The PDK used here is ASAP7 with modified .lib files: the timing, capacitance and power values were changed, while the .lef, .gds and wire RC files are unchanged. All results below are for the modified .lib, and differ from what the original PDK gives.

<file path="src/rtl/ntt_pkg.sv">
// Shared constants for the NTT/INTT sequencer: default sizes, modulus and FSM state codes.
// Purely declarative; no logic.
package ntt_pkg;
    localparam int N_DEF    = 17;
    localparam int LOGN_DEF = 8;
    localparam int unsigned Q = 65537;

    typedef logic [1:0] state_t;

    localparam state_t S_IDLE  = 2'd0;
    localparam state_t S_RUN   = 2'd1;
    localparam state_t S_DRAIN = 2'd2;
    localparam state_t S_DONE  = 2'd3;
endpackage

</file>
<file path="src/rtl/ntt_intt_sequencer_if.sv">
// Control, coefficient-RAM, twiddle-ROM and PE signals of the sequencer in one bundle.
// master = sequencer side, slave = RAM/ROM/PE/host side.
interface ntt_intt_sequencer_if
    import ntt_pkg::*;
#(
    parameter int N    = N_DEF,
    parameter int LOGN = LOGN_DEF
);
    logic            start;
    logic            inv;
    logic            busy;
    logic            done;
    logic [LOGN-1:0] ram_rd_addr0;
    logic [LOGN-1:0] ram_rd_addr1;
    logic [N-1:0]    ram_rd_data0;
    logic [N-1:0]    ram_rd_data1;
    logic            ram_wr_en;
    logic [LOGN-1:0] ram_wr_addr0;
    logic [LOGN-1:0] ram_wr_addr1;
    logic [N-1:0]    ram_wr_data0;
    logic [N-1:0]    ram_wr_data1;
    logic [LOGN-1:0] tw_addr;
    logic [N-1:0]    tw_data;
    logic            pe_inv;
    logic [N-1:0]    pe_a;
    logic [N-1:0]    pe_b;
    logic [N-1:0]    pe_tf;
    logic [N-1:0]    pe_p0;
    logic [N-1:0]    pe_p1;

    modport master (
        input  start, inv, ram_rd_data0, ram_rd_data1, tw_data, pe_p0, pe_p1,
        output busy, done, ram_rd_addr0, ram_rd_addr1, ram_wr_en,
               ram_wr_addr0, ram_wr_addr1, ram_wr_data0, ram_wr_data1,
               tw_addr, pe_inv, pe_a, pe_b, pe_tf
    );

    modport slave (
        output start, inv, ram_rd_data0, ram_rd_data1, tw_data, pe_p0, pe_p1,
        input  busy, done, ram_rd_addr0, ram_rd_addr1, ram_wr_en,
               ram_wr_addr0, ram_wr_addr1, ram_wr_data0, ram_wr_data1,
               tw_addr, pe_inv, pe_a, pe_b, pe_tf
    );
endinterface

</file>
<file path="src/rtl/ntt_addr_gen.sv">
// Combinational butterfly address generator: (stage, k, inv) -> operand indices i0/i1 and twiddle index.
// Zero latency; no flow control.
module ntt_addr_gen #(
    parameter int LOGN = 8,
    parameter int SW   = $clog2(LOGN + 1)
) (
    input  logic [SW-1:0]   i_stage,
    input  logic [LOGN-1:0] i_k,
    input  logic            i_inv,
    output logic [LOGN-1:0] o_i0,
    output logic [LOGN-1:0] o_i1,
    output logic [LOGN-1:0] o_tw
);
    logic [SW-1:0]   w_lgm;
    logic [SW-1:0]   w_twsh;
    logic [LOGN-1:0] w_m;
    logic [LOGN-1:0] w_g;
    logic [LOGN-1:0] w_j;

    // Half-span m = 1<<lgm shrinks per stage going forward and grows going inverse.
    // The twiddle base exponent is the complement of lgm in both directions.
    always_comb begin
        w_lgm  = i_inv ? i_stage : (SW'(LOGN - 1) - i_stage);
        w_twsh = SW'(LOGN - 1) - w_lgm;
        w_m    = LOGN'(1) << w_lgm;
        w_g    = i_k >> w_lgm;
        w_j    = i_k & (w_m - LOGN'(1));
        o_i0   = (w_g << (w_lgm + SW'(1))) + w_j;
        o_i1   = o_i0 + w_m;
        o_tw   = (LOGN'(1) << w_twsh) + w_g;
    end
endmodule

</file>
<file path="src/rtl/ntt_intt_sequencer.sv">
// Iterative in-place NTT/INTT controller: one butterfly per RUN cycle, 2-cycle drain between stages.
// Reads issue at c, PE at c+1, write-back at c+2; no backpressure, start ignored while busy.
module ntt_intt_sequencer
    import ntt_pkg::*;
#(
    parameter int N    = N_DEF,
    parameter int LOGN = LOGN_DEF
) (
    input logic                  clk,
    input logic                  rst_n,
    ntt_intt_sequencer_if.master bus
);
    localparam int AW    = LOGN;
    localparam int SW    = $clog2(LOGN + 1);
    localparam int KLAST = (1 << LOGN) / 2 - 1;

    state_t          r_state;
    logic [SW-1:0]   r_stage;
    logic [AW-1:0]   r_k;
    logic            r_drain;
    logic            r_inv;
    logic [AW-1:0]   r_rd_addr0;
    logic [AW-1:0]   r_rd_addr1;
    logic [AW-1:0]   r_tw_addr;
    logic            r_v0;
    logic [AW-1:0]   r_d1_i0;
    logic [AW-1:0]   r_d1_i1;
    logic            r_v1;
    logic            r_wr_en;
    logic [AW-1:0]   r_wr_addr0;
    logic [AW-1:0]   r_wr_addr1;
    logic [N-1:0]    r_wr_data0;
    logic [N-1:0]    r_wr_data1;

    logic [AW-1:0]   w_i0;
    logic [AW-1:0]   w_i1;
    logic [AW-1:0]   w_tw;
    logic            w_last_k;
    logic            w_last_stage;

    ntt_addr_gen #(.LOGN(LOGN), .SW(SW)) u_addr_gen (
        .i_stage (r_stage),
        .i_k     (r_k),
        .i_inv   (r_inv),
        .o_i0    (w_i0),
        .o_i1    (w_i1),
        .o_tw    (w_tw)
    );

    assign w_last_k     = (r_k == AW'(KLAST));
    assign w_last_stage = (r_stage == SW'(LOGN - 1));

    always_ff @(posedge clk or negedge rst_n) begin
        if (!rst_n) begin
            r_state    <= S_IDLE;
            r_stage    <= '0;
            r_k        <= '0;
            r_drain    <= 1'b0;
            r_inv      <= 1'b0;
            r_rd_addr0 <= '0;
            r_rd_addr1 <= '0;
            r_tw_addr  <= '0;
            r_v0       <= 1'b0;
            r_d1_i0    <= '0;
            r_d1_i1    <= '0;
            r_v1       <= 1'b0;
            r_wr_en    <= 1'b0;
            r_wr_addr0 <= '0;
            r_wr_addr1 <= '0;
            r_wr_data0 <= '0;
            r_wr_data1 <= '0;
        end else begin
            case (r_state)
                S_IDLE: begin
                    if (bus.start) begin
                        r_state <= S_RUN;
                        r_stage <= '0;
                        r_k     <= '0;
                        r_inv   <= bus.inv;
                    end
                end
                S_RUN: begin
                    if (w_last_k) begin
                        r_state <= S_DRAIN;
                        r_k     <= '0;
                        r_drain <= 1'b0;
                    end else begin
                        r_k <= r_k + AW'(1);
                    end
                end
                S_DRAIN: begin
                    r_drain <= 1'b1;
                    if (r_drain) begin
                        if (w_last_stage) begin
                            r_state <= S_DONE;
                        end else begin
                            r_state <= S_RUN;
                            r_stage <= r_stage + SW'(1);
                        end
                    end
                end
                default: r_state <= S_IDLE;
            endcase

            // Read addresses double as the first tap of the write-address delay line.
            r_v0 <= (r_state == S_RUN);
            if (r_state == S_RUN) begin
                r_rd_addr0 <= w_i0;
                r_rd_addr1 <= w_i1;
                r_tw_addr  <= w_tw;
            end
            r_v1    <= r_v0;
            r_d1_i0 <= r_rd_addr0;
            r_d1_i1 <= r_rd_addr1;
            r_wr_en <= r_v1;
            if (r_v1) begin
                r_wr_addr0 <= r_d1_i0;
                r_wr_addr1 <= r_d1_i1;
                r_wr_data0 <= bus.pe_p0;
                r_wr_data1 <= bus.pe_p1;
            end
        end
    end

    assign bus.busy         = (r_state != S_IDLE);
    assign bus.done         = (r_state == S_DONE);
    assign bus.ram_rd_addr0 = r_rd_addr0;
    assign bus.ram_rd_addr1 = r_rd_addr1;
    assign bus.tw_addr      = r_tw_addr;
    assign bus.ram_wr_en    = r_wr_en;
    assign bus.ram_wr_addr0 = r_wr_addr0;
    assign bus.ram_wr_addr1 = r_wr_addr1;
    assign bus.ram_wr_data0 = r_wr_data0;
    assign bus.ram_wr_data1 = r_wr_data1;
    assign bus.pe_inv       = r_inv;
    assign bus.pe_a         = bus.ram_rd_data0;
    assign bus.pe_b         = bus.ram_rd_data1;
    assign bus.pe_tf        = bus.tw_data;
endmodule
</file>
<file path="src/flat_wrapper.sv">
// flat-port wrapper written by rule: the top's interface ports become plain ports
module ntt_intt_sequencer_flat import ntt_pkg::*;
#(
    parameter int N    = N_DEF,
    parameter int LOGN = LOGN_DEF
)
  (clk, rst_n, bus_start, bus_inv, bus_ram_rd_data0, bus_ram_rd_data1, bus_tw_data, bus_pe_p0, bus_pe_p1, bus_busy, bus_done, bus_ram_rd_addr0, bus_ram_rd_addr1, bus_ram_wr_en, bus_ram_wr_addr0, bus_ram_wr_addr1, bus_ram_wr_data0, bus_ram_wr_data1, bus_tw_addr, bus_pe_inv, bus_pe_a, bus_pe_b, bus_pe_tf);
  ntt_intt_sequencer_if #(.N(N), .LOGN(LOGN)) bus_i ();
  input logic clk;
  input logic rst_n;
  input wire logic [$bits(bus_i.start)-1:0] bus_start;
  input wire logic [$bits(bus_i.inv)-1:0] bus_inv;
  input wire logic [$bits(bus_i.ram_rd_data0)-1:0] bus_ram_rd_data0;
  input wire logic [$bits(bus_i.ram_rd_data1)-1:0] bus_ram_rd_data1;
  input wire logic [$bits(bus_i.tw_data)-1:0] bus_tw_data;
  input wire logic [$bits(bus_i.pe_p0)-1:0] bus_pe_p0;
  input wire logic [$bits(bus_i.pe_p1)-1:0] bus_pe_p1;
  output wire logic [$bits(bus_i.busy)-1:0] bus_busy;
  output wire logic [$bits(bus_i.done)-1:0] bus_done;
  output wire logic [$bits(bus_i.ram_rd_addr0)-1:0] bus_ram_rd_addr0;
  output wire logic [$bits(bus_i.ram_rd_addr1)-1:0] bus_ram_rd_addr1;
  output wire logic [$bits(bus_i.ram_wr_en)-1:0] bus_ram_wr_en;
  output wire logic [$bits(bus_i.ram_wr_addr0)-1:0] bus_ram_wr_addr0;
  output wire logic [$bits(bus_i.ram_wr_addr1)-1:0] bus_ram_wr_addr1;
  output wire logic [$bits(bus_i.ram_wr_data0)-1:0] bus_ram_wr_data0;
  output wire logic [$bits(bus_i.ram_wr_data1)-1:0] bus_ram_wr_data1;
  output wire logic [$bits(bus_i.tw_addr)-1:0] bus_tw_addr;
  output wire logic [$bits(bus_i.pe_inv)-1:0] bus_pe_inv;
  output wire logic [$bits(bus_i.pe_a)-1:0] bus_pe_a;
  output wire logic [$bits(bus_i.pe_b)-1:0] bus_pe_b;
  output wire logic [$bits(bus_i.pe_tf)-1:0] bus_pe_tf;
  assign bus_i.start = bus_start;
  assign bus_i.inv = bus_inv;
  assign bus_i.ram_rd_data0 = bus_ram_rd_data0;
  assign bus_i.ram_rd_data1 = bus_ram_rd_data1;
  assign bus_i.tw_data = bus_tw_data;
  assign bus_i.pe_p0 = bus_pe_p0;
  assign bus_i.pe_p1 = bus_pe_p1;
  assign bus_busy = bus_i.busy;
  assign bus_done = bus_i.done;
  assign bus_ram_rd_addr0 = bus_i.ram_rd_addr0;
  assign bus_ram_rd_addr1 = bus_i.ram_rd_addr1;
  assign bus_ram_wr_en = bus_i.ram_wr_en;
  assign bus_ram_wr_addr0 = bus_i.ram_wr_addr0;
  assign bus_ram_wr_addr1 = bus_i.ram_wr_addr1;
  assign bus_ram_wr_data0 = bus_i.ram_wr_data0;
  assign bus_ram_wr_data1 = bus_i.ram_wr_data1;
  assign bus_tw_addr = bus_i.tw_addr;
  assign bus_pe_inv = bus_i.pe_inv;
  assign bus_pe_a = bus_i.pe_a;
  assign bus_pe_b = bus_i.pe_b;
  assign bus_pe_tf = bus_i.pe_tf;
  ntt_intt_sequencer #(.N(N), .LOGN(LOGN)) u_core (.clk(clk), .rst_n(rst_n), .bus(bus_i));
endmodule
</file>
<file path="config.mk">
export PLATFORM = asap7
export DESIGN_NAME = ntt_intt_sequencer_flat
export DESIGN_NICKNAME = d
export VERILOG_FILES = /design/src/rtl/ntt_pkg.sv /design/src/rtl/ntt_intt_sequencer_if.sv /design/src/rtl/ntt_addr_gen.sv /design/src/rtl/ntt_intt_sequencer.sv /design/src/flat_wrapper.sv
export SDC_FILE = /design/constraint.sdc
export NUM_CORES = 1
export LEC_CHECK = 0
export ABC_CLOCK_PERIOD_IN_PS = 350
export BC_NLDM_LIB_FILES = /design/modified/asap7sc7p5t_AO_RVT_FF_nldm_211120.lib /design/modified/asap7sc7p5t_INVBUF_RVT_FF_nldm_220122.lib /design/modified/asap7sc7p5t_OA_RVT_FF_nldm_211120.lib /design/modified/asap7sc7p5t_SIMPLE_RVT_FF_nldm_211120.lib /design/modified/asap7sc7p5t_SEQ_RVT_FF_nldm_220123.lib
export BUFFER_PORTS_ARGS = -buffer_cell BUFx3_ASAP7_75t_R
export CORE_MARGIN = 1
export CORE_UTILIZATION = 52
export CORNER = BC
export CTS_BUF_LIST = BUFx4_ASAP7_75t_R
export DETAILED_ROUTE_END_ITERATION = 10
export PLACE_DENSITY = 0.94
export SLEW_MARGIN = 0
export SYNTH_ARGS = -nofsm -noshare
export SYNTH_HDL_FRONTEND = slang
export SYNTH_SLANG_ARGS = --single-unit
</file>
<file path="constraint.sdc">
# times in ps, capacitances in fF
create_clock -name clk -period 350 [get_ports clk]
set_input_delay 70 -clock clk [delete_from_list [all_inputs] [get_ports clk]]
set_output_delay 70 -clock clk [all_outputs]
set_load 2 [all_outputs]
</file>
<file path="asap7_excerpts/config.mk">
# From asap7/config.mk (excerpt)
# The design's config.mk overrides what is set with ?=.
export DONT_USE_CELLS          = *x1p*_ASAP7* *xp*_ASAP7*
export DONT_USE_CELLS          += SDF* ICG*
export PLACE_DENSITY ?= 0.60
export MIN_ROUTING_LAYER       ?= M2
export MIN_CLK_ROUTING_LAYER   ?= M4
export MAX_ROUTING_LAYER       ?= M7
</file>
<file path="asap7_excerpts/tech.lef">
# From asap7/lef/asap7_tech_1x_201209.lef (excerpt)
LAYER M2
  TYPE ROUTING ;
  DIRECTION HORIZONTAL ;
  WIDTH 0.018 ;
  PITCH 0.045 0.036 ;
END M2
LAYER M3
  TYPE ROUTING ;
  DIRECTION VERTICAL ;
  PITCH 0.036 ;
  WIDTH 0.018 ;
END M3
LAYER M4
  TYPE ROUTING ;
  DIRECTION HORIZONTAL ;
  PITCH 0.048 ;
  WIDTH 0.024 ;
END M4
LAYER M5
  TYPE ROUTING ;
  DIRECTION VERTICAL ;
  PITCH 0.048 ;
  WIDTH 0.024 ;
END M5
LAYER M6
  TYPE ROUTING ;
  DIRECTION HORIZONTAL ;
  PITCH 0.064 ;
  WIDTH 0.032 ;
END M6
LAYER M7
  TYPE ROUTING ;
  DIRECTION VERTICAL ;
  PITCH 0.064 ;
  WIDTH 0.032 ;
  TYPE ROUTING ;
  DIRECTION VERTICAL ;
END M7
# From asap7/lef/asap7sc7p5t_28_R_1x_220121a.lef (excerpt)
SITE asap7sc7p5t
  CLASS CORE ;
  SIZE 0.054 BY 0.270 ;
END asap7sc7p5t
</file>
<file path="asap7_excerpts/setRC.tcl">
# From asap7/setRC.tcl (excerpt)
# kohm/um and fF/um, for estimates until the routed wires are extracted.
set_layer_rc -layer M2 -resistance 4.62311E-02 -capacitance 1.84542E-01
set_layer_rc -layer M3 -resistance 3.63251E-02 -capacitance 1.53955E-01
set_layer_rc -layer M4 -resistance 2.03083E-02 -capacitance 1.89434E-01
set_layer_rc -layer M5 -resistance 1.93005E-02 -capacitance 1.71593E-01
set_layer_rc -layer M6 -resistance 1.18619E-02 -capacitance 1.76146E-01
set_layer_rc -layer M7 -resistance 1.25311E-02 -capacitance 1.47030E-01
set_wire_rc -signal -resistance 3.23151E-02 -capacitance 1.73323E-01
set_wire_rc -clock -resistance 5.13971E-02 -capacitance 1.44549E-01
</file>
<file path="asap7_excerpts/modified/cells.lib">
/* modified .lib: these are not the original PDK's values */
/* An excerpt, not the whole library; the values are the modified ones that the flow read. It holds,
   for a selection of cell families, the type with the most total area after synthesis of the first
   run. Some cells of the worst setup path after synthesis of the first run are included. Some of
   that path's arcs have their delay table, with only the index points near the path's slews and
   loads. Of an arc's conditions, only those that set its delay on the path are kept. The other
   tables are samples, cut to their first index points. All files have the units and conditions of
   the first. Everything else is left out. */
/* /design/modified/asap7sc7p5t_AO_RVT_FF_nldm_211120.lib (modified) */
library (asap7sc7p5t_AO_RVT_FF_nldm_211120) {
  delay_model : table_lookup;
  capacitive_load_unit (1,ff);
  leakage_power_unit : "1pW";
  time_unit : "1ps";
  voltage_unit : "1V";
  input_threshold_pct_fall : 50;
  input_threshold_pct_rise : 50;
  nom_voltage : 0.77;
  output_threshold_pct_fall : 50;
  output_threshold_pct_rise : 50;
  slew_lower_threshold_pct_fall : 10;
  slew_lower_threshold_pct_rise : 10;
  slew_upper_threshold_pct_fall : 90;
  slew_upper_threshold_pct_rise : 90;
  lu_table_template (delay_template_7x7_x1) {
    variable_1 : input_net_transition;
    variable_2 : total_output_net_capacitance;
  }
  power_lut_template (power_template_7x7_x1) {
    variable_1 : input_transition_time;
    variable_2 : total_output_net_capacitance;
  }
  cell (AO21x1_ASAP7_75t_R) {
    area : 0.08748;
    leakage_power () {
      value : 100.879;
    }
    pin (Y) {
      direction : output;
      function : "(A1 * A2) + (B)";
      max_capacitance : 46.08;
      internal_power () {
        related_pin : "B";
        when : "(!A1 * !A2)";
        rise_power (power_template_7x7_x1) {
          index_1 ("5, 10, 20");
          index_2 ("0.72, 1.44, 2.88");
          values ( \
            "0.0834572, 0.0873834, 0.0907883", \
            "0.0794499, 0.0826807, 0.0862049", \
            "0.0771036, 0.0800322, 0.083754" \
          );
        }
      }
    }
    pin (A1) {
      direction : input;
      capacitance : 0.564207;
      rise_capacitance : 0.564207;
      fall_capacitance : 0.556553;
    }
    pin (A2) {
      direction : input;
      capacitance : 0.577097;
      rise_capacitance : 0.577097;
      fall_capacitance : 0.576941;
    }
    pin (B) {
      direction : input;
      capacitance : 0.577361;
      rise_capacitance : 0.570404;
      fall_capacitance : 0.577361;
    }
  }
  cell (AOI22x1_ASAP7_75t_R) {
    area : 0.1458;
    pin (Y) {
      direction : output;
      function : "(!A1 * !B1) + (!A1 * !B2) + (!A2 * !B1) + (!A2 * !B2)";
      max_capacitance : 46.08;
      timing () {
        related_pin : "B1";
        timing_sense : negative_unate;
        timing_type : combinational;
        when : "(!A1 * A2 * B2)";
        cell_rise (delay_template_7x7_x1) {
          index_1 ("10, 20, 40");
          index_2 ("0.72, 1.44");
          values ( \
            "12.2697, 14.4326", \
            "14.7126, 17.1036", \
            "18.2643, 21.1122" \
          );
        }
      }
    }
    pin (A1) {
      direction : input;
      capacitance : 1.09101;
      rise_capacitance : 1.09101;
      fall_capacitance : 1.07555;
    }
    pin (A2) {
      direction : input;
      capacitance : 1.21481;
      rise_capacitance : 1.21481;
      fall_capacitance : 1.21442;
    }
    pin (B1) {
      direction : input;
      capacitance : 1.0039;
      rise_capacitance : 1.00324;
      fall_capacitance : 1.0039;
    }
    pin (B2) {
      direction : input;
      capacitance : 1.13619;
      rise_capacitance : 1.12289;
      fall_capacitance : 1.13619;
    }
  }
}
/* /design/modified/asap7sc7p5t_INVBUF_RVT_FF_nldm_220122.lib (modified) */
library (asap7sc7p5t_INVBUF_RVT_FF_nldm_211120) {
  lu_table_template (delay_template_7x7_x1) {
    variable_1 : input_net_transition;
    variable_2 : total_output_net_capacitance;
  }
  power_lut_template (power_template_7x7_x1) {
    variable_1 : input_transition_time;
    variable_2 : total_output_net_capacitance;
  }
  cell (BUFx2_ASAP7_75t_R) {
    area : 0.0729;
    leakage_power () {
      value : 97.416;
    }
    pin (Y) {
      direction : output;
      function : "A";
      max_capacitance : 92.16;
      internal_power () {
        related_pin : "A";
        rise_power (power_template_7x7_x1) {
          index_1 ("5, 10");
          index_2 ("1.44, 2.88, 5.76");
          values ( \
            "0.157715, 0.164912, 0.172551", \
            "0.152994, 0.159261, 0.166534" \
          );
        }
      }
    }
    pin (A) {
      direction : input;
      capacitance : 0.525108;
      rise_capacitance : 0.525108;
      fall_capacitance : 0.524802;
    }
  }
  cell (BUFx6f_ASAP7_75t_R) {
    area : 0.1458;
    pin (Y) {
      direction : output;
      function : "A";
      max_capacitance : 184.32;
      timing () {
        related_pin : "A";
        timing_sense : positive_unate;
        timing_type : combinational;
        cell_fall (delay_template_7x7_x1) {
          index_1 ("5, 10, 20, 40");
          index_2 ("2.88, 5.76, 11.52");
          values ( \
            "15.5106, 17.6797, 21.3248", \
            "17.7756, 19.9289, 23.6009", \
            "21.866, 24.0527, 27.6574", \
            "27.7368, 30.0447, 33.8166" \
          );
        }
      }
    }
    pin (A) {
      direction : input;
      capacitance : 1.21318;
      rise_capacitance : 1.21318;
      fall_capacitance : 1.20995;
    }
  }
  cell (INVx1_ASAP7_75t_R) {
    area : 0.04374;
    leakage_power () {
      value : 29.3546;
    }
    pin (Y) {
      direction : output;
      function : "!A";
      max_capacitance : 46.08;
      timing () {
        related_pin : "A";
        timing_sense : negative_unate;
        timing_type : combinational;
        cell_rise (delay_template_7x7_x1) {
          index_1 ("5, 10");
          index_2 ("0.72, 1.44");
          values ( \
            "4.68473, 6.46604", \
            "6.01789, 7.98289" \
          );
        }
      }
    }
    pin (A) {
      direction : input;
      capacitance : 0.615344;
      rise_capacitance : 0.61531;
      fall_capacitance : 0.615344;
    }
  }
}
/* /design/modified/asap7sc7p5t_OA_RVT_FF_nldm_211120.lib (modified) */
library (asap7sc7p5t_OA_RVT_FF_nldm_211120) {
  lu_table_template (delay_template_7x7_x1) {
    variable_1 : input_net_transition;
    variable_2 : total_output_net_capacitance;
  }
  cell (OA211x2_ASAP7_75t_R) {
    area : 0.11664;
    pin (Y) {
      direction : output;
      function : "(A1 * B * C) + (A2 * B * C)";
      max_capacitance : 92.16;
      timing () {
        related_pin : "B";
        timing_sense : positive_unate;
        timing_type : combinational;
        when : "(A1 * A2 * C)";
        cell_fall (delay_template_7x7_x1) {
          index_1 ("5, 10");
          index_2 ("1.44, 2.88");
          values ( \
            "26.5937, 29.5878", \
            "28.2407, 31.2313" \
          );
        }
      }
    }
    pin (A1) {
      direction : input;
      capacitance : 0.487049;
      rise_capacitance : 0.482975;
      fall_capacitance : 0.487049;
    }
    pin (A2) {
      direction : input;
      capacitance : 0.513377;
      rise_capacitance : 0.51306;
      fall_capacitance : 0.513377;
    }
    pin (B) {
      direction : input;
      capacitance : 0.393315;
      rise_capacitance : 0.393315;
      fall_capacitance : 0.387262;
    }
    pin (C) {
      direction : input;
      capacitance : 0.402535;
      rise_capacitance : 0.402535;
      fall_capacitance : 0.395228;
    }
  }
  cell (OA21x2_ASAP7_75t_R) {
    area : 0.10206;
    leakage_power () {
      value : 140.888;
    }
    pin (Y) {
      direction : output;
      function : "(A1 * B) + (A2 * B)";
      max_capacitance : 92.16;
    }
    pin (A1) {
      direction : input;
      capacitance : 0.556521;
      rise_capacitance : 0.549108;
      fall_capacitance : 0.556521;
    }
    pin (A2) {
      direction : input;
      capacitance : 0.583641;
      rise_capacitance : 0.583641;
      fall_capacitance : 0.583579;
    }
    pin (B) {
      direction : input;
      capacitance : 0.572689;
      rise_capacitance : 0.572689;
      fall_capacitance : 0.566327;
    }
  }
}
/* /design/modified/asap7sc7p5t_SIMPLE_RVT_FF_nldm_211120.lib (modified) */
library (asap7sc7p5t_SIMPLE_RVT_FF_nldm_250407) {
  lu_table_template (delay_template_7x7) {
    variable_1 : input_net_transition;
    variable_2 : total_output_net_capacitance;
  }
  cell (AND2x2_ASAP7_75t_R) {
    area : 0.08748;
    cell_leakage_power : 86.82;
    leakage_power () {
      value : 86.82;
    }
    pin (Y) {
      direction : output;
      function : "(A * B)";
      max_capacitance : 92.16;
      timing () {
        related_pin : "A";
        timing_sense : positive_unate;
        timing_type : combinational;
        cell_rise (delay_template_7x7) {
          index_1 ("5, 10");
          index_2 ("1.44, 2.88, 5.76");
          values ( \
            "12.4608, 14.5945, 18.2751", \
            "13.2926, 15.4242, 19.0999" \
          );
        }
      }
    }
    pin (A) {
      direction : input;
      capacitance : 0.565527;
      rise_capacitance : 0.565527;
      fall_capacitance : 0.554236;
    }
    pin (B) {
      direction : input;
      capacitance : 0.577011;
      rise_capacitance : 0.576139;
      fall_capacitance : 0.577011;
    }
  }
  cell (NAND2x1_ASAP7_75t_R) {
    area : 0.08748;
    cell_leakage_power : 62.0694;
    leakage_power () {
      value : 62.0694;
    }
    pin (Y) {
      direction : output;
      function : "(!A) + (!B)";
      max_capacitance : 46.08;
      timing () {
        related_pin : "A";
        timing_sense : negative_unate;
        timing_type : combinational;
        cell_rise (delay_template_7x7) {
          index_1 ("5, 10, 20");
          index_2 ("0.72, 1.44");
          values ( \
            "11.1671, 14.0504", \
            "13.5273, 16.4278", \
            "17.7038, 21.1549" \
          );
        }
      }
    }
    pin (A) {
      direction : input;
      capacitance : 0.971082;
      rise_capacitance : 0.971082;
      fall_capacitance : 0.940779;
    }
    pin (B) {
      direction : input;
      capacitance : 0.972495;
      rise_capacitance : 0.971046;
      fall_capacitance : 0.972495;
    }
  }
  cell (NOR2x1_ASAP7_75t_R) {
    area : 0.08748;
    cell_leakage_power : 65.5982;
    leakage_power () {
      value : 65.5982;
    }
    pin (Y) {
      direction : output;
      function : "(!A * !B)";
      max_capacitance : 46.08;
      timing () {
        related_pin : "A";
        timing_sense : negative_unate;
        timing_type : combinational;
        cell_rise (delay_template_7x7) {
          index_1 ("5, 10, 20");
          index_2 ("0.72, 1.44");
          values ( \
            "8.3746, 10.7062", \
            "9.87886, 12.2849", \
            "11.8168, 14.6855" \
          );
        }
      }
    }
    pin (A) {
      direction : input;
      capacitance : 0.849763;
      rise_capacitance : 0.821145;
      fall_capacitance : 0.849763;
    }
    pin (B) {
      direction : input;
      capacitance : 0.861268;
      rise_capacitance : 0.861268;
      fall_capacitance : 0.859739;
    }
  }
  cell (OR3x1_ASAP7_75t_R) {
    area : 0.08748;
    cell_leakage_power : 61.8857;
    leakage_power () {
      value : 61.8857;
    }
    pin (Y) {
      direction : output;
      function : "(A) + (B) + (C)";
      max_capacitance : 46.08;
      timing () {
        related_pin : "C";
        timing_sense : positive_unate;
        timing_type : combinational;
        cell_fall (delay_template_7x7) {
          index_1 ("20, 40");
          index_2 ("2.88, 5.76, 11.52");
          values ( \
            "25.3602, 31.7921, 43.701", \
            "27.76, 34.2828, 46.2371" \
          );
        }
      }
    }
    pin (A) {
      direction : input;
      capacitance : 0.581789;
      rise_capacitance : 0.581789;
      fall_capacitance : 0.580696;
    }
    pin (B) {
      direction : input;
      capacitance : 0.545736;
      rise_capacitance : 0.535299;
      fall_capacitance : 0.545736;
    }
    pin (C) {
      direction : input;
      capacitance : 0.575179;
      rise_capacitance : 0.563515;
      fall_capacitance : 0.575179;
    }
  }
  cell (TIEHIx1_ASAP7_75t_R) {
    area : 0.04374;
    cell_leakage_power : 1.17619;
    leakage_power () {
      value : 1.17619;
    }
    pin (H) {
      direction : output;
      function : "1";
    }
  }
  cell (XNOR2x2_ASAP7_75t_R) {
    area : 0.16038;
    cell_leakage_power : 179.063;
    leakage_power () {
      value : 179.063;
    }
    pin (Y) {
      direction : output;
      function : "(A * B) + (!A * !B)";
      max_capacitance : 92.16;
    }
    pin (A) {
      direction : input;
      capacitance : 1.01731;
      rise_capacitance : 1.01128;
      fall_capacitance : 1.01731;
    }
    pin (B) {
      direction : input;
      capacitance : 0.95348;
      rise_capacitance : 0.95348;
      fall_capacitance : 0.863124;
    }
  }
  cell (XOR2x2_ASAP7_75t_R) {
    area : 0.16038;
    pin (Y) {
      direction : output;
      function : "(A * !B) + (!A * B)";
      max_capacitance : 92.16;
      timing () {
        related_pin : "A";
        timing_sense : positive_unate;
        timing_type : combinational;
        when : "!B";
        cell_fall (delay_template_7x7) {
          index_1 ("5, 10, 20");
          index_2 ("2.88, 5.76");
          values ( \
            "31.1368, 37.3229", \
            "33.3756, 39.559", \
            "38.0074, 44.1866" \
          );
        }
      }
    }
    pin (A) {
      direction : input;
      capacitance : 0.936076;
      rise_capacitance : 0.863596;
      fall_capacitance : 0.936076;
    }
    pin (B) {
      direction : input;
      capacitance : 1.01684;
      rise_capacitance : 1.01684;
      fall_capacitance : 1.01069;
    }
  }
}
/* /design/modified/asap7sc7p5t_SEQ_RVT_FF_nldm_220123.lib (modified) */
library (asap7sc7p5t_SEQ_RVT_FF_nldm_220123) {
  lu_table_template (delay_template_7x7) {
    variable_1 : input_net_transition;
    variable_2 : total_output_net_capacitance;
  }
  power_lut_template (passive_power_template_7x1) {
    variable_1 : input_transition_time;
  }
  cell (DFFASRHQNx1_ASAP7_75t_R) {
    area : 0.37908;
    leakage_power () {
      value : 263.126;
    }
    pin (QN) {
      direction : output;
      function : "IQN";
      max_capacitance : 46.08;
      timing () {
        related_pin : "CLK";
        timing_sense : non_unate;
        timing_type : rising_edge;
        cell_fall (delay_template_7x7) {
          index_1 ("5, 10");
          index_2 ("0.72, 1.44");
          values ( \
            "37.6181, 41.6539", \
            "39.1962, 43.2372" \
          );
        }
      }
    }
    pin (CLK) {
      direction : input;
      capacitance : 0.56353;
      rise_capacitance : 0.56353;
      fall_capacitance : 0.563313;
      internal_power () {
        when : "(!D * !RESETN * !SETN * !QN)";
        rise_power (passive_power_template_7x1) {
          index_1 ("5, 10, 20");
          values ( \
            "0.18732, 0.18461, 0.181984" \
          );
        }
      }
    }
    pin (D) {
      direction : input;
      capacitance : 0.69824;
      rise_capacitance : 0.69824;
      fall_capacitance : 0.694972;
    }
    pin (RESETN) {
      direction : input;
      capacitance : 0.899258;
      rise_capacitance : 0.899258;
      fall_capacitance : 0.896339;
    }
    pin (SETN) {
      direction : input;
      capacitance : 1.3042;
      rise_capacitance : 1.30156;
      fall_capacitance : 1.3042;
    }
    ff (IQN,IQNN) {
      clear : "!SETN";
      clocked_on : "CLK";
      next_state : "!D";
      preset : "!RESETN";
    }
  }
}
</file>
The following results are with the modified .lib, not the original.
**Yosys cells after proc, flatten, opt, wreduce, memory -nomap -nowiden**

Index checks and enable logic that the tools add are counted.

- Register bits: 109
- Bits of input ports: 89
- Logic and storage cells: 65

- Add/subtract/negate cells: 9
- Eq/ne operators: 9
- Shift-type cells: 4
- Multiplexer cells: 15
- Bitwise logic cells: 1
- Reductions and logical operators: 10

Operators by type and width:

| cell | number |
|---|---|
| adder 8 bit | 3 |
| 2-to-1 mux 4 bit | 4 |
| 2-to-1 mux 8 bit | 2 |
| one-hot mux 8 bit (2 select lines) | 1 |
| << shifter 1 x 4 -> 8 bit, first input constant | 2 |
| adder 4 x 1 -> 4 bit, second input constant | 2 |
| adder 8 x 1 -> 8 bit, second input constant | 1 |
| bitwise AND 8 bit | 1 |
| == test 8 x 7 -> 1 bit, second input constant | 1 |
| 2-to-1 mux 2 bit | 4 |
| one-hot mux 4 bit (2 select lines) | 1 |
| nonzero test 2 bit | 4 |
| << shifter 8 x 4 -> 8 bit | 1 |
| >> shifter 8 x 4 -> 8 bit | 1 |
| subtractor 3 x 4 -> 4 bit, first input constant | 2 |
| subtractor 8 x 1 -> 8 bit, second input constant | 1 |
| one-hot mux 2 bit (3 select lines) | 1 |
| AND reduction 2 bit | 3 |
| == test 2 bit, second input constant | 2 |
| == test 4 x 3 -> 1 bit, second input constant | 1 |
| inequality test 2 x 1 -> 1 bit, second input constant | 2 |
| inequality test 2 bit, second input constant | 2 |
| AND reduction 4 bit | 1 |
| AND reduction 3 bit | 1 |
| other kinds (4) | 4 |

**Longest topological paths before layout**

Gate-level depths: netlist of the first run.

- Depth in word-level cells: 7
- Mapped depth: 10
- Gate-level depth less buffers: 7

**Modules after synthesis**

From an unflattened synthesis of the first run, not the netlist that was laid out.

- Cells, all modules: 641
- Area, all modules: 86.693 um2

Modules (own cells, without submodules):

| module | times used | cells an instance | area each (um2) |
|---|---|---|---|
| ntt_intt_sequencer | 1 | 483 | 70.130 |
| ntt_addr_gen | 1 | 158 | 16.563 |

**Worst setup path after synthesis of the first run**

Ideal clock, no wire load.

- Path kind: register to register
- Start: reg u_core.r_inv, in the netlist u_core.bus.pe_inv
- End: reg u_core.r_rd_addr0[7], in the netlist u_core.bus.ram_rd_addr0[7]
- Data arrival time: 274.4 ps
- Required time: 333.6 ps
- Path slack: 59.1 ps
- Stages on the path, launching flop included: 10
- Period minus slack after synthesis: 290.9 ps
- Cell sequence: DFFASRHQNx1 > BUFx6f > XOR2x2 > OR3x1 > OA33x2 > OA211x2 > BUFx6f > AO22x2 > OR4x1 > AOI22x1

- Longest elaborated chain between the ends: 5
- Elaborated cells on any way between the ends: 8

RTL lines:

| element | RTL line | text |
|---|---|---|
| start: declaration | ntt_intt_sequencer.sv:21 | `logic r_inv;` |
| start signal: assignment | ntt_intt_sequencer.sv:79 | `r_inv <= bus.inv;` |
| 2-to-1 mux 4 bit * | ntt_addr_gen.sv:23 | `w_lgm = i_inv ? i_stage : (SW'(LOGN - 1) - i_stage);` |
| << shifter 1 x 4 -> 8 bit | ntt_addr_gen.sv:25 | `w_m = LOGN'(1) << w_lgm;` |
| subtractor 8 x 1 -> 8 bit | ntt_addr_gen.sv:27 | `w_j = i_k & (w_m - LOGN'(1));` |
| bitwise AND 8 bit | ntt_addr_gen.sv:27 |  |
| adder 8 bit * | ntt_addr_gen.sv:28 | `o_i0 = (w_g << (w_lgm + SW'(1))) + w_j;` |
| end signal: assignment | ntt_intt_sequencer.sv:108 | `r_rd_addr0 <= w_i0;` |
| end: declaration | ntt_intt_sequencer.sv:22 | `logic [AW-1:0] r_rd_addr0;` |

Mark *: on every way between the ends. The rest lies on a longest branch, timed or not.
A chain may end at the register's enable or synchronous reset.

**Worst setup path in the final report of the first run**

- Start: reg u_core.r_inv, in the netlist u_core.bus.pe_inv
- End: reg u_core.r_rd_addr1[3], in the netlist u_core.bus.ram_rd_addr1[3]

- Longest elaborated chain between the ends: 6
- Elaborated cells on any way between the ends: 9

RTL lines:

| element | RTL line | text |
|---|---|---|
| 2-to-1 mux 4 bit * | ntt_addr_gen.sv:23 |  |
| << shifter 1 x 4 -> 8 bit | ntt_addr_gen.sv:25 |  |
| subtractor 8 x 1 -> 8 bit | ntt_addr_gen.sv:27 |  |
| bitwise AND 8 bit | ntt_addr_gen.sv:27 |  |
| adder 8 bit | ntt_addr_gen.sv:28 |  |
| adder 8 bit * | ntt_addr_gen.sv:29 | `o_i1 = o_i0 + w_m;` |
| end signal: assignment | ntt_intt_sequencer.sv:109 | `r_rd_addr1 <= w_i1;` |
| end: declaration | ntt_intt_sequencer.sv:23 | `logic [AW-1:0] r_rd_addr1;` |

Marks and branches as above.

**The excerpt's cells in the synthesized netlist of the first run**

Cells by type:

| cell type | number | area (um2) |
|---|---|---|
| DFFASRHQNx1 | 109 | 41.320 |
| BUFx2 | 78 | 5.686 |
| AO21x1 | 60 | 5.249 |
| AND2x2 | 59 | 5.161 |
| INVx1 | 98 | 4.287 |
| OA21x2 | 33 | 3.368 |
| NAND2x1 | 31 | 2.712 |
| OR3x1 | 21 | 1.837 |
| NOR2x1 | 16 | 1.400 |
| AOI22x1 | 9 | 1.312 |
| OA211x2 | 9 | 1.050 |
| XNOR2x2 | 5 | 0.802 |
| BUFx6f | 3 | 0.437 |
| XOR2x2 | 2 | 0.321 |
| TIEHIx1 | 1 | 0.044 |
| other types (20) | 77 | 8.908 |
| total | 611 | 83.893 |

**Worst setup path after synthesis of the first run, arc by arc**

Ideal clock, no wire load.

- Path kind: register to register
- Launch clock arrival: 0.0 ps

Arc by arc:

| cell type | pins | edge in and out | slew at the input (ps) | load capacitance (fF) | cell delay (ps) |
|---|---|---|---|---|---|
| DFFASRHQNx1 | CLK->QN | rise->fall | 0.0 | 1.21 | 38.8 |
| BUFx6f | A->Y | fall->fall | 18.1 | 9.10 | 25.4 |
| XOR2x2 | A->Y | fall->fall | 15.1 | 5.61 | 41.6 |
| OR3x1 | C->Y | fall->fall | 27.2 | 3.12 | 26.8 |
| OA33x2 | A1->Y | fall->fall | 18.1 | 0.39 | 30.7 |
| OA211x2 | B->Y | fall->fall | 9.6 | 1.21 | 27.6 |
| BUFx6f | A->Y | fall->fall | 11.1 | 5.41 | 20.1 |
| AO22x2 | B1->Y | fall->fall | 10.7 | 1.09 | 23.0 |
| OR4x1 | C->Y | fall->fall | 10.0 | 2.14 | 27.0 |
| AOI22x1 | B1->Y | fall->rise | 14.9 | 0.70 | 13.4 |

- Data arrival time: 274.4 ps
- Required time: 333.6 ps
- Path slack: 59.1 ps

The following results are with the modified .lib, not the original.
==> reports/summary.log, run 1 <==
INFO  status         run_status=finished clean
INFO  synth          synthesis.yosys.warnings=1
INFO  global_route   grt_overflow=0
INFO  route          wl_per_cell=1.92um
INFO  power_and_ir_drop power.combinational.fraction=52.7%
INFO  placement      numPortBuffers=115
INFO  layout         utilization_after_layout=62.8%
INFO  min_path       hold-path-cell-count=2
INFO  setup_path     start_kind=register
INFO  clock_network  clk-insertion-delay-late=70ps
INFO  timing         report.final.setup_viol=0
INFO  layout         area_of_the_multi_input_gates=31.9squm
INFO  timing         timing.final.max_slew_violations=0
INFO  setup_path     reg2reg_path_depth=7
INFO  timing         fin_crit=328ps
INFO  clock_network  clock_sinks=109
INFO  clock_network  h-tree-depth=3
INFO  timing         tns=0ps
INFO  clock_network  cts_max_path_buffers=2
INFO  route          pre_repair_dr_iteration_count=4
INFO  setup_path     timing.critical_path.arrival=383ps
INFO  setup_path     path_cells=XNOR2x2 -> OR3x1 -> OA33x2 -> OA211x2 -> AO22x2 -> OR4x1 -> AOI22x1
INFO  placement      detailed_place_hpwl=1250um
INFO  global_route   grt_pass1_wl=2640um
INFO  synth          proportion_of_register_bits_with_asynchronous_set_or_reset_after_synthesis=100%
INFO  timing         grt_setup_unrepaired=false
INFO  setup_path     timing.reg2reg.setup_slack=22ps
INFO  setup_path     reg2reg_to=u_core.bus.ram_rd_addr1[3]$_DFFE_PN0P_
INFO  synth          synth_cell_types=35
INFO  floorplan      die_width=14.7um
INFO  route          wirelength=1670um
INFO  setup_path     data_required_time_at_the_worst_endpoint=405ps
INFO  floorplan      design.die.area=216squm
INFO  clock_network  clk_pin_slew_worst_paths=35ps
INFO  route          route.detailed.vias_per_inst=6.92
INFO  route          drt-initial-drc-count=154
INFO  timing         timing.max_slew.rel_slack=52.5%
INFO  clock_network  cts_tree=done
INFO  global_route   pin_count_of_the_biggest_net_entering_global_routing=47
INFO  global_route   grt_pass1_vias=5239
INFO  clock_network  cts_buffer_count=9
INFO  global_route   m3_usage=17.7%
INFO  synth          average_cell_area_after_synthesis=0.137squm
INFO  floorplan      core_region_area=157squm
INFO  layout         most-common-layout-cells=BUFx3_ASAP7_75t_R (123), DFFASRHQNx1_ASAP7_75t_R (109), TIEHIx1_ASAP7_75t_R (109), INVx1_ASAP7_75t_R (98), AO21x1_ASAP7_75t_R (60)
INFO  setup_path     worstReg2RegStart=u_core.bus.pe_inv$_DFFE_PN0P_
INFO  global_route   globalRoutem4Util=3.11%
INFO  layout         most_frequent_standard_cell_in_the_layout_excluding_fill_and_tap_cells=BUFx3_ASAP7_75t_R
INFO  power_and_ir_drop portion_of_total_power_attributed_to_the_clock_network=17.1%
INFO  setup_path     critical_path.max_fanout=12
INFO  setup_path     crit_path_top_delay_cell=DFFASRHQNx1_ASAP7_75t_R
INFO  placement      place.gp.congestion=0.583
INFO  min_path       min_path_type=in -> reg
INFO  layout         final-seq-area=41.3squm
INFO  route          via_count=6011
INFO  min_path       hold_end=u_core.bus.ram_wr_data0[3]$_DFFE_PN0P_
INFO  synth          syn-cell-area=83.9squm
INFO  power_and_ir_drop p_int=0.720mW
INFO  power_and_ir_drop p_per_area=14600nW/um^2
INFO  clock_network  postCtsSetupRepairBufs=0
INFO  timing         final_min_period_over_clock_period=93.7%
INFO  setup_path     worstSetupEndpointType=register
INFO  timing         fin_skew=5.91ps
INFO  layout         final_cell_count_no_fill=869
INFO  layout         final_nets=861
INFO  floorplan      die_height=14.7um
INFO  layout         layout-drive-gt1-share=33.2%
INFO  timing         clock.fmax=3.05GHz
INFO  power_and_ir_drop total_power=1.44mW
INFO  global_route   global_route.peak_usage_layer=M2
INFO  clock_network  cts_repair_resize_count=0
INFO  global_route   grt.m2_usage=22.5%
INFO  placement      dpl.cell_count=853
INFO  setup_path     timing.critical_path.buf_inv=0
INFO  synth          synth_sequential_area_ratio=49.3%
INFO  power_and_ir_drop power.leakage=54.7nW
INFO  power_and_ir_drop power.switching=0.721mW
INFO  power_and_ir_drop vdd_ir_drop_max=0.00409V
INFO  power_and_ir_drop p_sw_share=50.0%
INFO  timing         fin_worst_hold_slack=11.1ps
INFO  synth          ys.flop_type=DFFASRHQNx1_ASAP7_75t_R
INFO  power_and_ir_drop seqPwrFrac=30.1%
INFO  global_route   global_route.usage.total=9.48%
INFO  timing         worst_slew_pin_slew=152ps
INFO  synth          synth_seq_cells=109
INFO  floorplan      start_util=53.5%
INFO  timing         final-hold-violation-count=0
INFO  layout         fill_cells=760
INFO  setup_path     cpPeakStageDelay=75ps
INFO  clock_network  cts_root_buf=BUFx4_ASAP7_75t_R
INFO  min_path       hp-start=bus_pe_p0[3]
INFO  job            maxCapViolCount=0
INFO  layout         area_growth=17.6%
INFO  route          drcViolationCount=0
INFO  route          drtAntennaViolNets=0
INFO  floorplan      count_of_boundary_i_o_pins=218
INFO  floorplan      rows=46
INFO  clock_network  ctsHoldBuffers=0
INFO  layout         antenna_cells=0
INFO  setup_path     family_with_the_most_delay_on_the_worst_path=compound AO/OA/AOI/OAI gates
INFO  synth          netlist_instances=611
INFO  setup_path     crit_type=reg -> reg
[Yosys cell counts (5+ instances only)]
| cell type | n | area [sq um] |
|---|---|---|
| AND4x1_ASAP7_75t_R | 5 | 0.510 |
| BUFx2_ASAP7_75t_R | 78 | 5.69 |
| AO32x1_ASAP7_75t_R | 5 | 0.583 |
| NOR2x1_ASAP7_75t_R | 16 | 1.40 |
| AND3x1_ASAP7_75t_R | 17 | 1.49 |
| AND2x2_ASAP7_75t_R | 59 | 5.16 |
| NAND2x1_ASAP7_75t_R | 31 | 2.71 |
| DFFASRHQNx1_ASAP7_75t_R | 109 | 41.3 |
| AOI21x1_ASAP7_75t_R | 8 | 0.933 |
| XNOR2x2_ASAP7_75t_R | 5 | 0.802 |
| OA21x2_ASAP7_75t_R | 33 | 3.37 |
| AOI22x1_ASAP7_75t_R | 9 | 1.31 |
| OAI21x1_ASAP7_75t_R | 8 | 0.933 |
| INVx1_ASAP7_75t_R | 98 | 4.29 |
| OA211x2_ASAP7_75t_R | 9 | 1.05 |
| OR4x1_ASAP7_75t_R | 7 | 0.714 |
| AO21x1_ASAP7_75t_R | 60 | 5.25 |
| OR3x1_ASAP7_75t_R | 21 | 1.84 |
[power by group through the flow]
| stage | sequential (mW) | combinational (mW) | clock [mW] |
|---|---|---|---|
| 3_3_place_gp | 0.439 | 0.743 | 0 |
| 5_1_grt | 0.443 | 0.796 | 0.262 |
| 2_1_floorplan | 0.418 | 0.591 | 0 |
| 4_1_cts | 0.435 | 0.755 | 0.250 |
| 3_5_place_dp | 0.442 | 0.751 | 0 |
| 6_report | 0.435 | 0.760 | 0.247 |
[state kept, by name, summed over array words and instances (netlist names)]
register and flops:
u_core.bus.pe_inv 1, u_core.r_stage 4, u_core.bus.ram_rd_addr0 8, u_core.r_state 2, u_core.bus.ram_wr_addr1 8, u_core.bus.tw_addr 8, u_core.bus.ram_wr_data0 17, u_core.r_d1_i0 8
u_core.r_v0 1, u_core.bus.ram_wr_data1 17, u_core.bus.ram_wr_addr0 8, u_core.r_drain 1, u_core.r_v1 1, u_core.bus.ram_rd_addr1 8, u_core.bus.ram_wr_en 1, u_core.r_d1_i1 8
u_core.r_k 8
[per-layer routing]
layer / wire length (um) / part of all wire, %
M2: 543 / 32
M3: 762 / 46
M4: 265 / 16
M5: 80 / 4.8
M6: 18 / 1.1
M7: 0 / 0
[through the flow]
step	setup WS (ps)	area (sq um)
6_report	22.1	98.6
5_1_grt	17.7	98.6
4_1_cts	25.7	98.6
3_5_place_dp	31.7	96.1
3_3_place_gp	35.2	96.1
2_1_floorplan	59.1	88.6
[worst max path at each step]
stage | startpoint | to | slack, ps | depth (start not counted)
2_1_floorplan | u_core.bus.pe_inv$_DFFE_PN0P_ | u_core.bus.ram_rd_addr0[7]$_DFFE_PN0P_ | 59 | 9
3_3_place_gp | u_core.bus.pe_inv$_DFFE_PN0P_ | u_core.bus.ram_rd_addr0[7]$_DFFE_PN0P_ | 35 | 7
3_5_place_dp | u_core.bus.pe_inv$_DFFE_PN0P_ | u_core.bus.ram_rd_addr0[7]$_DFFE_PN0P_ | 32 | 7
4_1_cts | u_core.bus.pe_inv$_DFFE_PN0P_ | u_core.bus.ram_rd_addr1[3]$_DFFE_PN0P_ | 26 | 7
5_1_grt | u_core.bus.pe_inv$_DFFE_PN0P_ | u_core.bus.ram_rd_addr1[3]$_DFFE_PN0P_ | 18 | 7
6_report | u_core.bus.pe_inv$_DFFE_PN0P_ | u_core.bus.ram_rd_addr1[3]$_DFFE_PN0P_ | 22 | 7
[logic make-up (layout without fill, tap and decap cells)]
kind of cell / Yosys count / in the layout / share of synthesized area [%]
xor+xnor: 10 / 10 / 1.96
other cells: 1 / 109 / 0.0521
simple gates: 162 / 162 / 17.3
flops: 109 / 109 / 49.3
compound gates: 147 / 147 / 18.8
buf+inv: 182 / 240 / 12.7
[cell type report]
| type | instances | area share [%] |
|---|---|---|
| sequential | 109 | 41.9 |
| multi-input combinational | 319 | 32.3 |
| timing repair buffer | 126 | 11.4 |
| tie | 109 | 4.83 |
| inverter | 98 | 4.35 |
| tap | 92 | 2.72 |
| clock inverter | 6 | 1.51 |
| clock buffer | 10 | 1.03 |
(Power assumes the default switching activity.)
==> inputs of run 2 (changes only) <==
- ABC_CLOCK_PERIOD_IN_PS: 350 -> 420
- BUFFER_PORTS_ARGS: -buffer_cell BUFx3_ASAP7_75t_R -> default
- DONT_BUFFER_PORTS: default -> 1
- PLACE_DENSITY: 0.94 -> 0.82
- clock period: 350 -> 420 ps (I/O delays scaled with it)
The following results are with the modified .lib, not the original.
==> reports/summary.log, run 2 (synthesis gave the netlist of run 1 again) <==
INFO  global_route   grt_pass1_vias=4843 [-7.6%]
INFO  setup_path     reg2reg_path_depth=7 [unchanged]
INFO  floorplan      core_region_area=157squm [unchanged]
INFO  placement      detailed_place_hpwl=1130um [-9.2%]
INFO  power_and_ir_drop total_power=1.09mW [-25%]
INFO  route          drtAntennaViolNets=0 [unchanged]
INFO  timing         timing.final.max_slew_violations=0 [unchanged]
INFO  floorplan      count_of_boundary_i_o_pins=218 [unchanged]
INFO  placement      numPortBuffers=0 [-100%]
INFO  route          drcViolationCount=0 [unchanged]
INFO  floorplan      die_height=14.7um [unchanged]
INFO  power_and_ir_drop vdd_ir_drop_max=0.00345V [-16%]
INFO  setup_path     timing.critical_path.arrival=400ps [+17 ps]
INFO  clock_network  cts_buffer_count=9 [unchanged]
INFO  placement      preCtsSetupSlack=84.5ps [+52.8 ps]
INFO  floorplan      design.die.area=216squm [unchanged]
INFO  power_and_ir_drop power.leakage=45.5nW [-17%]
INFO  route          via_count=5355 [-11%]
INFO  setup_path     worstSetupEndpointType=register
INFO  layout         most-common-layout-cells=DFFASRHQNx1_ASAP7_75t_R (109), TIEHIx1_ASAP7_75t_R (109), INVx1_ASAP7_75t_R (98), AO21x1_ASAP7_75t_R (60), AND2x2_ASAP7_75t_R (59)
INFO  clock_network  clock_sinks=109 [unchanged]
INFO  placement      place.gp.congestion=0.584 [+0.24%]
INFO  route          drt-initial-drc-count=154 [unchanged]
INFO  power_and_ir_drop p_per_area=12400nW/um^2 [-15%]
INFO  setup_path     crit_path_top_delay_cell=XNOR2x1_ASAP7_75t_R
INFO  setup_path     reg2reg_to=u_core.bus.ram_rd_addr0[3]$_DFFE_PN0P_
INFO  min_path       hold-path-cell-count=1 [-1]
INFO  layout         final-seq-area=41.3squm [unchanged]
INFO  global_route   global_route.usage.total=8.83% [-0.65 points]
INFO  route          m3_routed_wirelength=697um [-8.5%]
INFO  setup_path     worstReg2RegStart=u_core.bus.pe_inv$_DFFE_PN0P_
INFO  route          pre_repair_dr_iteration_count=4 [unchanged]
INFO  timing         final-hold-violation-count=0 [unchanged]
INFO  setup_path     path_cells=XNOR2x1 -> AND5x1 -> AO21x1 -> AOI221x1 -> AO22x2 -> OR4x1 -> AOI22x1
INFO  status         run_status=finished clean
INFO  layout         final_nets=742 [-14%]
INFO  global_route   grt_pass1_wl=2440um [-7.5%]
INFO  route          wl_per_cell=2.09um [+8.9%]
INFO  timing         worst_slew_pin_slew=266ps [+114 ps]
INFO  timing         fin_skew=5.29ps [-0.622 ps]
INFO  global_route   pin_count_of_the_biggest_net_entering_global_routing=106 [+130%]
INFO  clock_network  cts_max_path_buffers=2 [unchanged]
INFO  floorplan      start_util=53.5% [unchanged]
INFO  timing         clock.fmax=2.89GHz [-5.2%]
INFO  setup_path     critical_path.max_fanout=19 [+7]
INFO  min_path       hp-start=bus_pe_p0[2]
INFO  floorplan      rows=46 [unchanged]
INFO  setup_path     data_required_time_at_the_worst_endpoint=474ps [+69 ps]
INFO  setup_path     cpPeakStageDelay=95ps [+20 ps]
INFO  route          routed_wire_length_on_m4=244um [-7.9%]
INFO  min_path       min_path_type=in -> reg
INFO  route          wl_m2=504um [-7.2%]
INFO  timing         finalWorstSetupSlack=74.2ps [+52.1 ps]
INFO  layout         layout-drive-gt1-share=21.1% [-12 points]
INFO  floorplan      die_width=14.7um [unchanged]
INFO  clock_network  cts_tree=done
INFO  clock_network  clk_pin_slew_worst_paths=34ps [about the same]
INFO  job            maxCapViolCount=0 [unchanged]
INFO  global_route   grt_overflow=0 [unchanged]
INFO  layout         area_growth=4.43%
INFO  clock_network  cts_root_buf=BUFx4_ASAP7_75t_R
INFO  layout         antenna_cells=0 [unchanged]
INFO  setup_path     timing.reg2reg.setup_slack=74ps [+52 ps]
INFO  setup_path     start_kind=register
INFO  layout         fill_cells=785 [+3.3%]
INFO  clock_network  clk-insertion-delay-late=69ps [about the same]
INFO  layout         area_of_the_multi_input_gates=31.9squm [unchanged]
INFO  timing         grt_setup_unrepaired=false
INFO  timing         tns=0ps [unchanged]
INFO  timing         report.final.setup_viol=0 [unchanged]
INFO  timing         final_min_period_over_clock_period=82.3% [-11 points]
INFO  min_path       hold_end=u_core.bus.ram_wr_data0[2]$_DFFE_PN0P_
INFO  route          wirelength=1570um [-6.0%]
INFO  timing         fin_crit=346ps [+17.9 ps]
INFO  clock_network  h-tree-depth=3 [unchanged]
INFO  timing         timing.max_slew.rel_slack=16.8% [-36 points]
INFO  route          route.detailed.vias_per_inst=7.14 [+3.2%]
INFO  setup_path     crit_type=reg -> reg
## run 2: worst max-delay path by stage
stage | cells after the start | start | end | slack (ps)
global placement | 8 | u_core.r_stage[0]$_DFFE_PN0P_ | u_core.bus.ram_rd_addr0[7]$_DFFE_PN0P_ | 90
CTS | 7 | u_core.bus.pe_inv$_DFFE_PN0P_ | u_core.bus.ram_rd_addr0[3]$_DFFE_PN0P_ | 77
finish | 7 | u_core.bus.pe_inv$_DFFE_PN0P_ | u_core.bus.ram_rd_addr0[3]$_DFFE_PN0P_ | 74
floorplan | 9 | u_core.bus.pe_inv$_DFFE_PN0P_ | u_core.bus.ram_rd_addr0[7]$_DFFE_PN0P_ | 129
global route | 7 | u_core.bus.pe_inv$_DFFE_PN0P_ | u_core.bus.ram_rd_addr1[3]$_DFFE_PN0P_ | 64
detailed placement | 7 | u_core.bus.pe_inv$_DFFE_PN0P_ | u_core.bus.ram_rd_addr0[3]$_DFFE_PN0P_ | 85
## run 2: timing repair
| action | CTS | global route |
|---|---|---|
| hold endpoints to repair | 105 | 0 |
| hold buffers | 2 | 0 |
| setup buffers | 0 | 0 |
## run 2: worst max-delay path: cells and delay by family, from the launching register on
family	cells	cell delay, ps
compound gates	4	98
flops	1	75
xor+xnor	1	95
simple gates	2	58
## run 2: metal layers
layer / global-route usage [%] / share of wire, % / up-vias
M1: - / - / 1891
M6: 0.777 / 0.64 / 0
M3: 16.8 / 44 / 447
M7: 0 / 0 / -
M2: 19.4 / 32 / 2826
M5: 3.47 / 7.2 / 46
M4: 3.54 / 16 / 145
## run 2: cell type report
cell class	instances	area share, %
timing repair buffer	7	0.782
tie	109	5.44
sequential	109	47.2
clock buffer	10	1.16
inverter	98	4.89
clock inverter	6	1.13
multi-input combinational	319	36.4
tap	92	3.06
## run 2: per-stage QoR
stage	instances	hold slack, ps	cell area, sq um	util, %
after floorplan	719	31.0	88.6	-
after global placement	732	31.2	85.4	54.4
after detailed placement	732	31.4	85.4	54.4
after CTS	750	10.4	87.6	55.8
after global routing	750	5.50	87.6	55.8
final	750	10.6	87.6	55.8
## run 2: where the power goes
group | switching, mW | internal (mW)
Sequential | 0.0721 | 0.290
Clock | 0.147 | 0.0506
Combinational | 0.345 | 0.183
==> inputs of run 3 (changes only) <==
- ABC_CLOCK_PERIOD_IN_PS: 420 -> 348
- clock period: 420 -> 348 ps (I/O delays scaled with it)
The following results are with the modified .lib, not the original.
==> reports/summary.log, run 3 (synthesis gave the netlist of run 1 again) <==
INFO  status         run_status=finished clean
INFO  layout         layout-drive-gt1-share=25.4% [+4.3 points]
INFO  setup_path     timing.reg2reg.setup_slack=15ps [-60 ps]
INFO  setup_path     worstReg2RegStart=u_core.bus.pe_inv$_DFFE_PN0P_
INFO  route          via_count=5542 [+3.5%]
INFO  setup_path     reg2reg_path_depth=7 [unchanged]
INFO  power_and_ir_drop vdd_ir_drop_max=0.00473V [+37%]
INFO  timing         clock.fmax=3.00GHz [+3.7%]
INFO  route          wl_per_cell=2.02um [-3.6%]
INFO  clock_network  cts_tree=done
INFO  global_route   global_route.usage.total=9.06% [+0.23 points]
INFO  setup_path     crit_type=reg -> reg
INFO  route          route.detailed.vias_per_inst=7.03 [-1.5%]
INFO  clock_network  clk_pin_slew_worst_paths=37ps [+3 ps]
INFO  route          drt-initial-drc-count=208 [+35%]
INFO  global_route   grt_pass1_vias=4979 [+2.8%]
INFO  timing         final_min_period_over_clock_period=95.8% [+13 points]
INFO  floorplan      design.die.area=216squm [unchanged]
INFO  timing         report.final.setup_viol=0 [unchanged]
INFO  clock_network  cts_root_buf=BUFx4_ASAP7_75t_R
INFO  setup_path     timing.critical_path.arrival=388ps [-12 ps]
INFO  setup_path     start_kind=register
INFO  setup_path     critical_path.max_fanout=14 [-5]
INFO  route          pre_repair_dr_iteration_count=4 [unchanged]
INFO  power_and_ir_drop power.leakage=47.7nW [+4.8%]
INFO  setup_path     crit_path_top_delay_cell=DFFASRHQNx1_ASAP7_75t_R
INFO  route          drtAntennaViolNets=0 [unchanged]
INFO  global_route   grt_overflow=0 [unchanged]
INFO  timing         final-hold-violation-count=0 [unchanged]
INFO  setup_path     data_required_time_at_the_worst_endpoint=402ps [-71 ps]
INFO  route          wirelength=1590um [+1.3%]
INFO  clock_network  clk-insertion-delay-late=70ps [about the same]
INFO  setup_path     cpPeakStageDelay=75ps [-20 ps]
INFO  placement      detailed_place_hpwl=1150um [+1.3%]
INFO  timing         fin_crit=333ps [-12.4 ps]
INFO  layout         final-seq-area=41.3squm [unchanged]
INFO  layout         area_of_the_multi_input_gates=31.9squm [unchanged]
INFO  timing         tns=0ps [unchanged]
INFO  clock_network  ctsHoldBuffers=36 [+34]
INFO  floorplan      core_region_area=157squm [unchanged]
INFO  global_route   grt_pass1_wl=2520um [+3.3%]
INFO  min_path       hp-start=bus_pe_p0[13]
INFO  min_path       hold-path-cell-count=2 [+1]
INFO  timing         timing.max_slew.rel_slack=41.4% [+25 points]
INFO  min_path       hold_end=u_core.bus.ram_wr_data0[13]$_DFFE_PN0P_
INFO  setup_path     worstSetupEndpointType=register
INFO  floorplan      die_width=14.7um [unchanged]
INFO  floorplan      count_of_boundary_i_o_pins=218 [unchanged]
INFO  clock_network  clock_sinks=109 [unchanged]
INFO  clock_network  postCtsSetupRepairBufs=0 [unchanged]
INFO  timing         fin_skew=5.11ps [-0.181 ps]
INFO  min_path       min_path_type=in -> reg
INFO  placement      numPortBuffers=0 [unchanged]
INFO  power_and_ir_drop p_per_area=14700nW/um^2 [+18%]
INFO  placement      place.gp.congestion=0.583 [-0.29%]
INFO  layout         fill_cells=766 [-2.4%]
INFO  power_and_ir_drop total_power=1.33mW [+22%]
INFO  floorplan      start_util=53.5% [unchanged]
INFO  timing         worst_slew_pin_slew=187ps [-79.0 ps]
INFO  setup_path     reg2reg_to=u_core.bus.ram_rd_addr1[7]$_DFFE_PN0P_
INFO  timing         timing.final.max_slew_violations=0 [unchanged]
INFO  job            maxCapViolCount=0 [unchanged]
INFO  route          drcViolationCount=0 [unchanged]
INFO  clock_network  h-tree-depth=3 [unchanged]
INFO  setup_path     path_cells=XOR2x1 -> AND3x1 -> AO221x1 -> AOI221x1 -> AO22x2 -> OR4x1 -> AOI22x1
INFO  layout         final_nets=780 [+5.1%]
INFO  clock_network  cts_max_path_buffers=2 [unchanged]
INFO  clock_network  cts_buffer_count=9 [unchanged]
INFO  layout         antenna_cells=0 [unchanged]
INFO  floorplan      rows=46 [unchanged]
INFO  floorplan      die_height=14.7um [unchanged]
INFO  global_route   pin_count_of_the_biggest_net_entering_global_routing=110 [+3.8%]
INFO  layout         area_growth=8.12%
INFO  timing         grt_setup_unrepaired=false
INFO  layout         most-common-layout-cells=DFFASRHQNx1_ASAP7_75t_R (109), TIEHIx1_ASAP7_75t_R (109), INVx1_ASAP7_75t_R (98), AO21x1_ASAP7_75t_R (60), AND2x2_ASAP7_75t_R (59)
==> run 3: cell count changes in the layout (fill, tap and decap cells not counted), sizes merged <==
| cell | change |
|---|---|
| BUF | +37 |
| CKINVDC | +1 |
==> run 3: report_power, final <==
| group | switching, mW | internal [mW] | total [mW] |
|---|---|---|---|
| sequential | 0.0872 | 0.350 | 0.437 |
| combinational | 0.420 | 0.227 | 0.647 |
| clock | 0.186 | 0.0594 | 0.246 |
| total | 0.694 | 0.636 | 1.33 |
==> run 3: worst max-delay path by stage <==
stage                                             start                                endpoint  slack [ps]  cells after the start
after floorplan           u_core.bus.pe_inv$_DFFE_PN0P_  u_core.bus.ram_rd_addr0[7]$_DFFE_PN0P_          57                      9
after global placement    u_core.bus.pe_inv$_DFFE_PN0P_  u_core.bus.ram_rd_addr0[7]$_DFFE_PN0P_          30                      7
after detailed placement  u_core.bus.pe_inv$_DFFE_PN0P_  u_core.bus.ram_rd_addr1[7]$_DFFE_PN0P_          25                      7
after CTS                 u_core.bus.pe_inv$_DFFE_PN0P_  u_core.bus.ram_rd_addr1[7]$_DFFE_PN0P_          19                      7
after global routing      u_core.bus.pe_inv$_DFFE_PN0P_  u_core.bus.ram_rd_addr1[7]$_DFFE_PN0P_           8                      7
final                     u_core.bus.pe_inv$_DFFE_PN0P_  u_core.bus.ram_rd_addr1[7]$_DFFE_PN0P_          15                      7
==> run 3: cell type report <==
class / count / share of cell area [%]
sequential: 109 / 45.6
multi-input combinational: 319 / 35.1
tie: 109 / 5.26
inverter: 98 / 4.73
timing repair buffer: 45 / 3.87
tap: 92 / 2.96
clock inverter: 7 / 1.49
clock buffer: 9 / 1.01
==> run 3: metrics by stage <==
stage	area, sq um	util, %	hold slack, ps	setup slack, ps	cells
after detailed placement	85.7	54.6	31.3	25.3	736
after global routing	90.7	57.8	6.83	8.50	788
after CTS	90.7	57.8	10.8	18.6	788
after floorplan	88.6	-	31.0	57.1	719
after global placement	85.7	54.6	31.1	29.5	736
final	90.7	57.8	10.6	14.7	788
==> run 3: per-layer routing <==
layer	vias to the layer above	wire [um]	GRT usage, %	share of wire (%)
M1	1966	-	-	-
M2	2948	510	20.6	32
M3	437	743	17.7	47
M4	143	226	2.90	14
M5	48	99	2.97	6.2
M6	0	11	0.777	0.69
M7	-	0	0	0
==> run 3: worst max-delay path: cells and delay by family, from the launching register on <==
family,cells,cell delay [ps]
AO/OA/AOI/OAI,4,122
flip-flops,1,75
AND/OR/NAND/NOR,2,48
XOR/XNOR,1,70
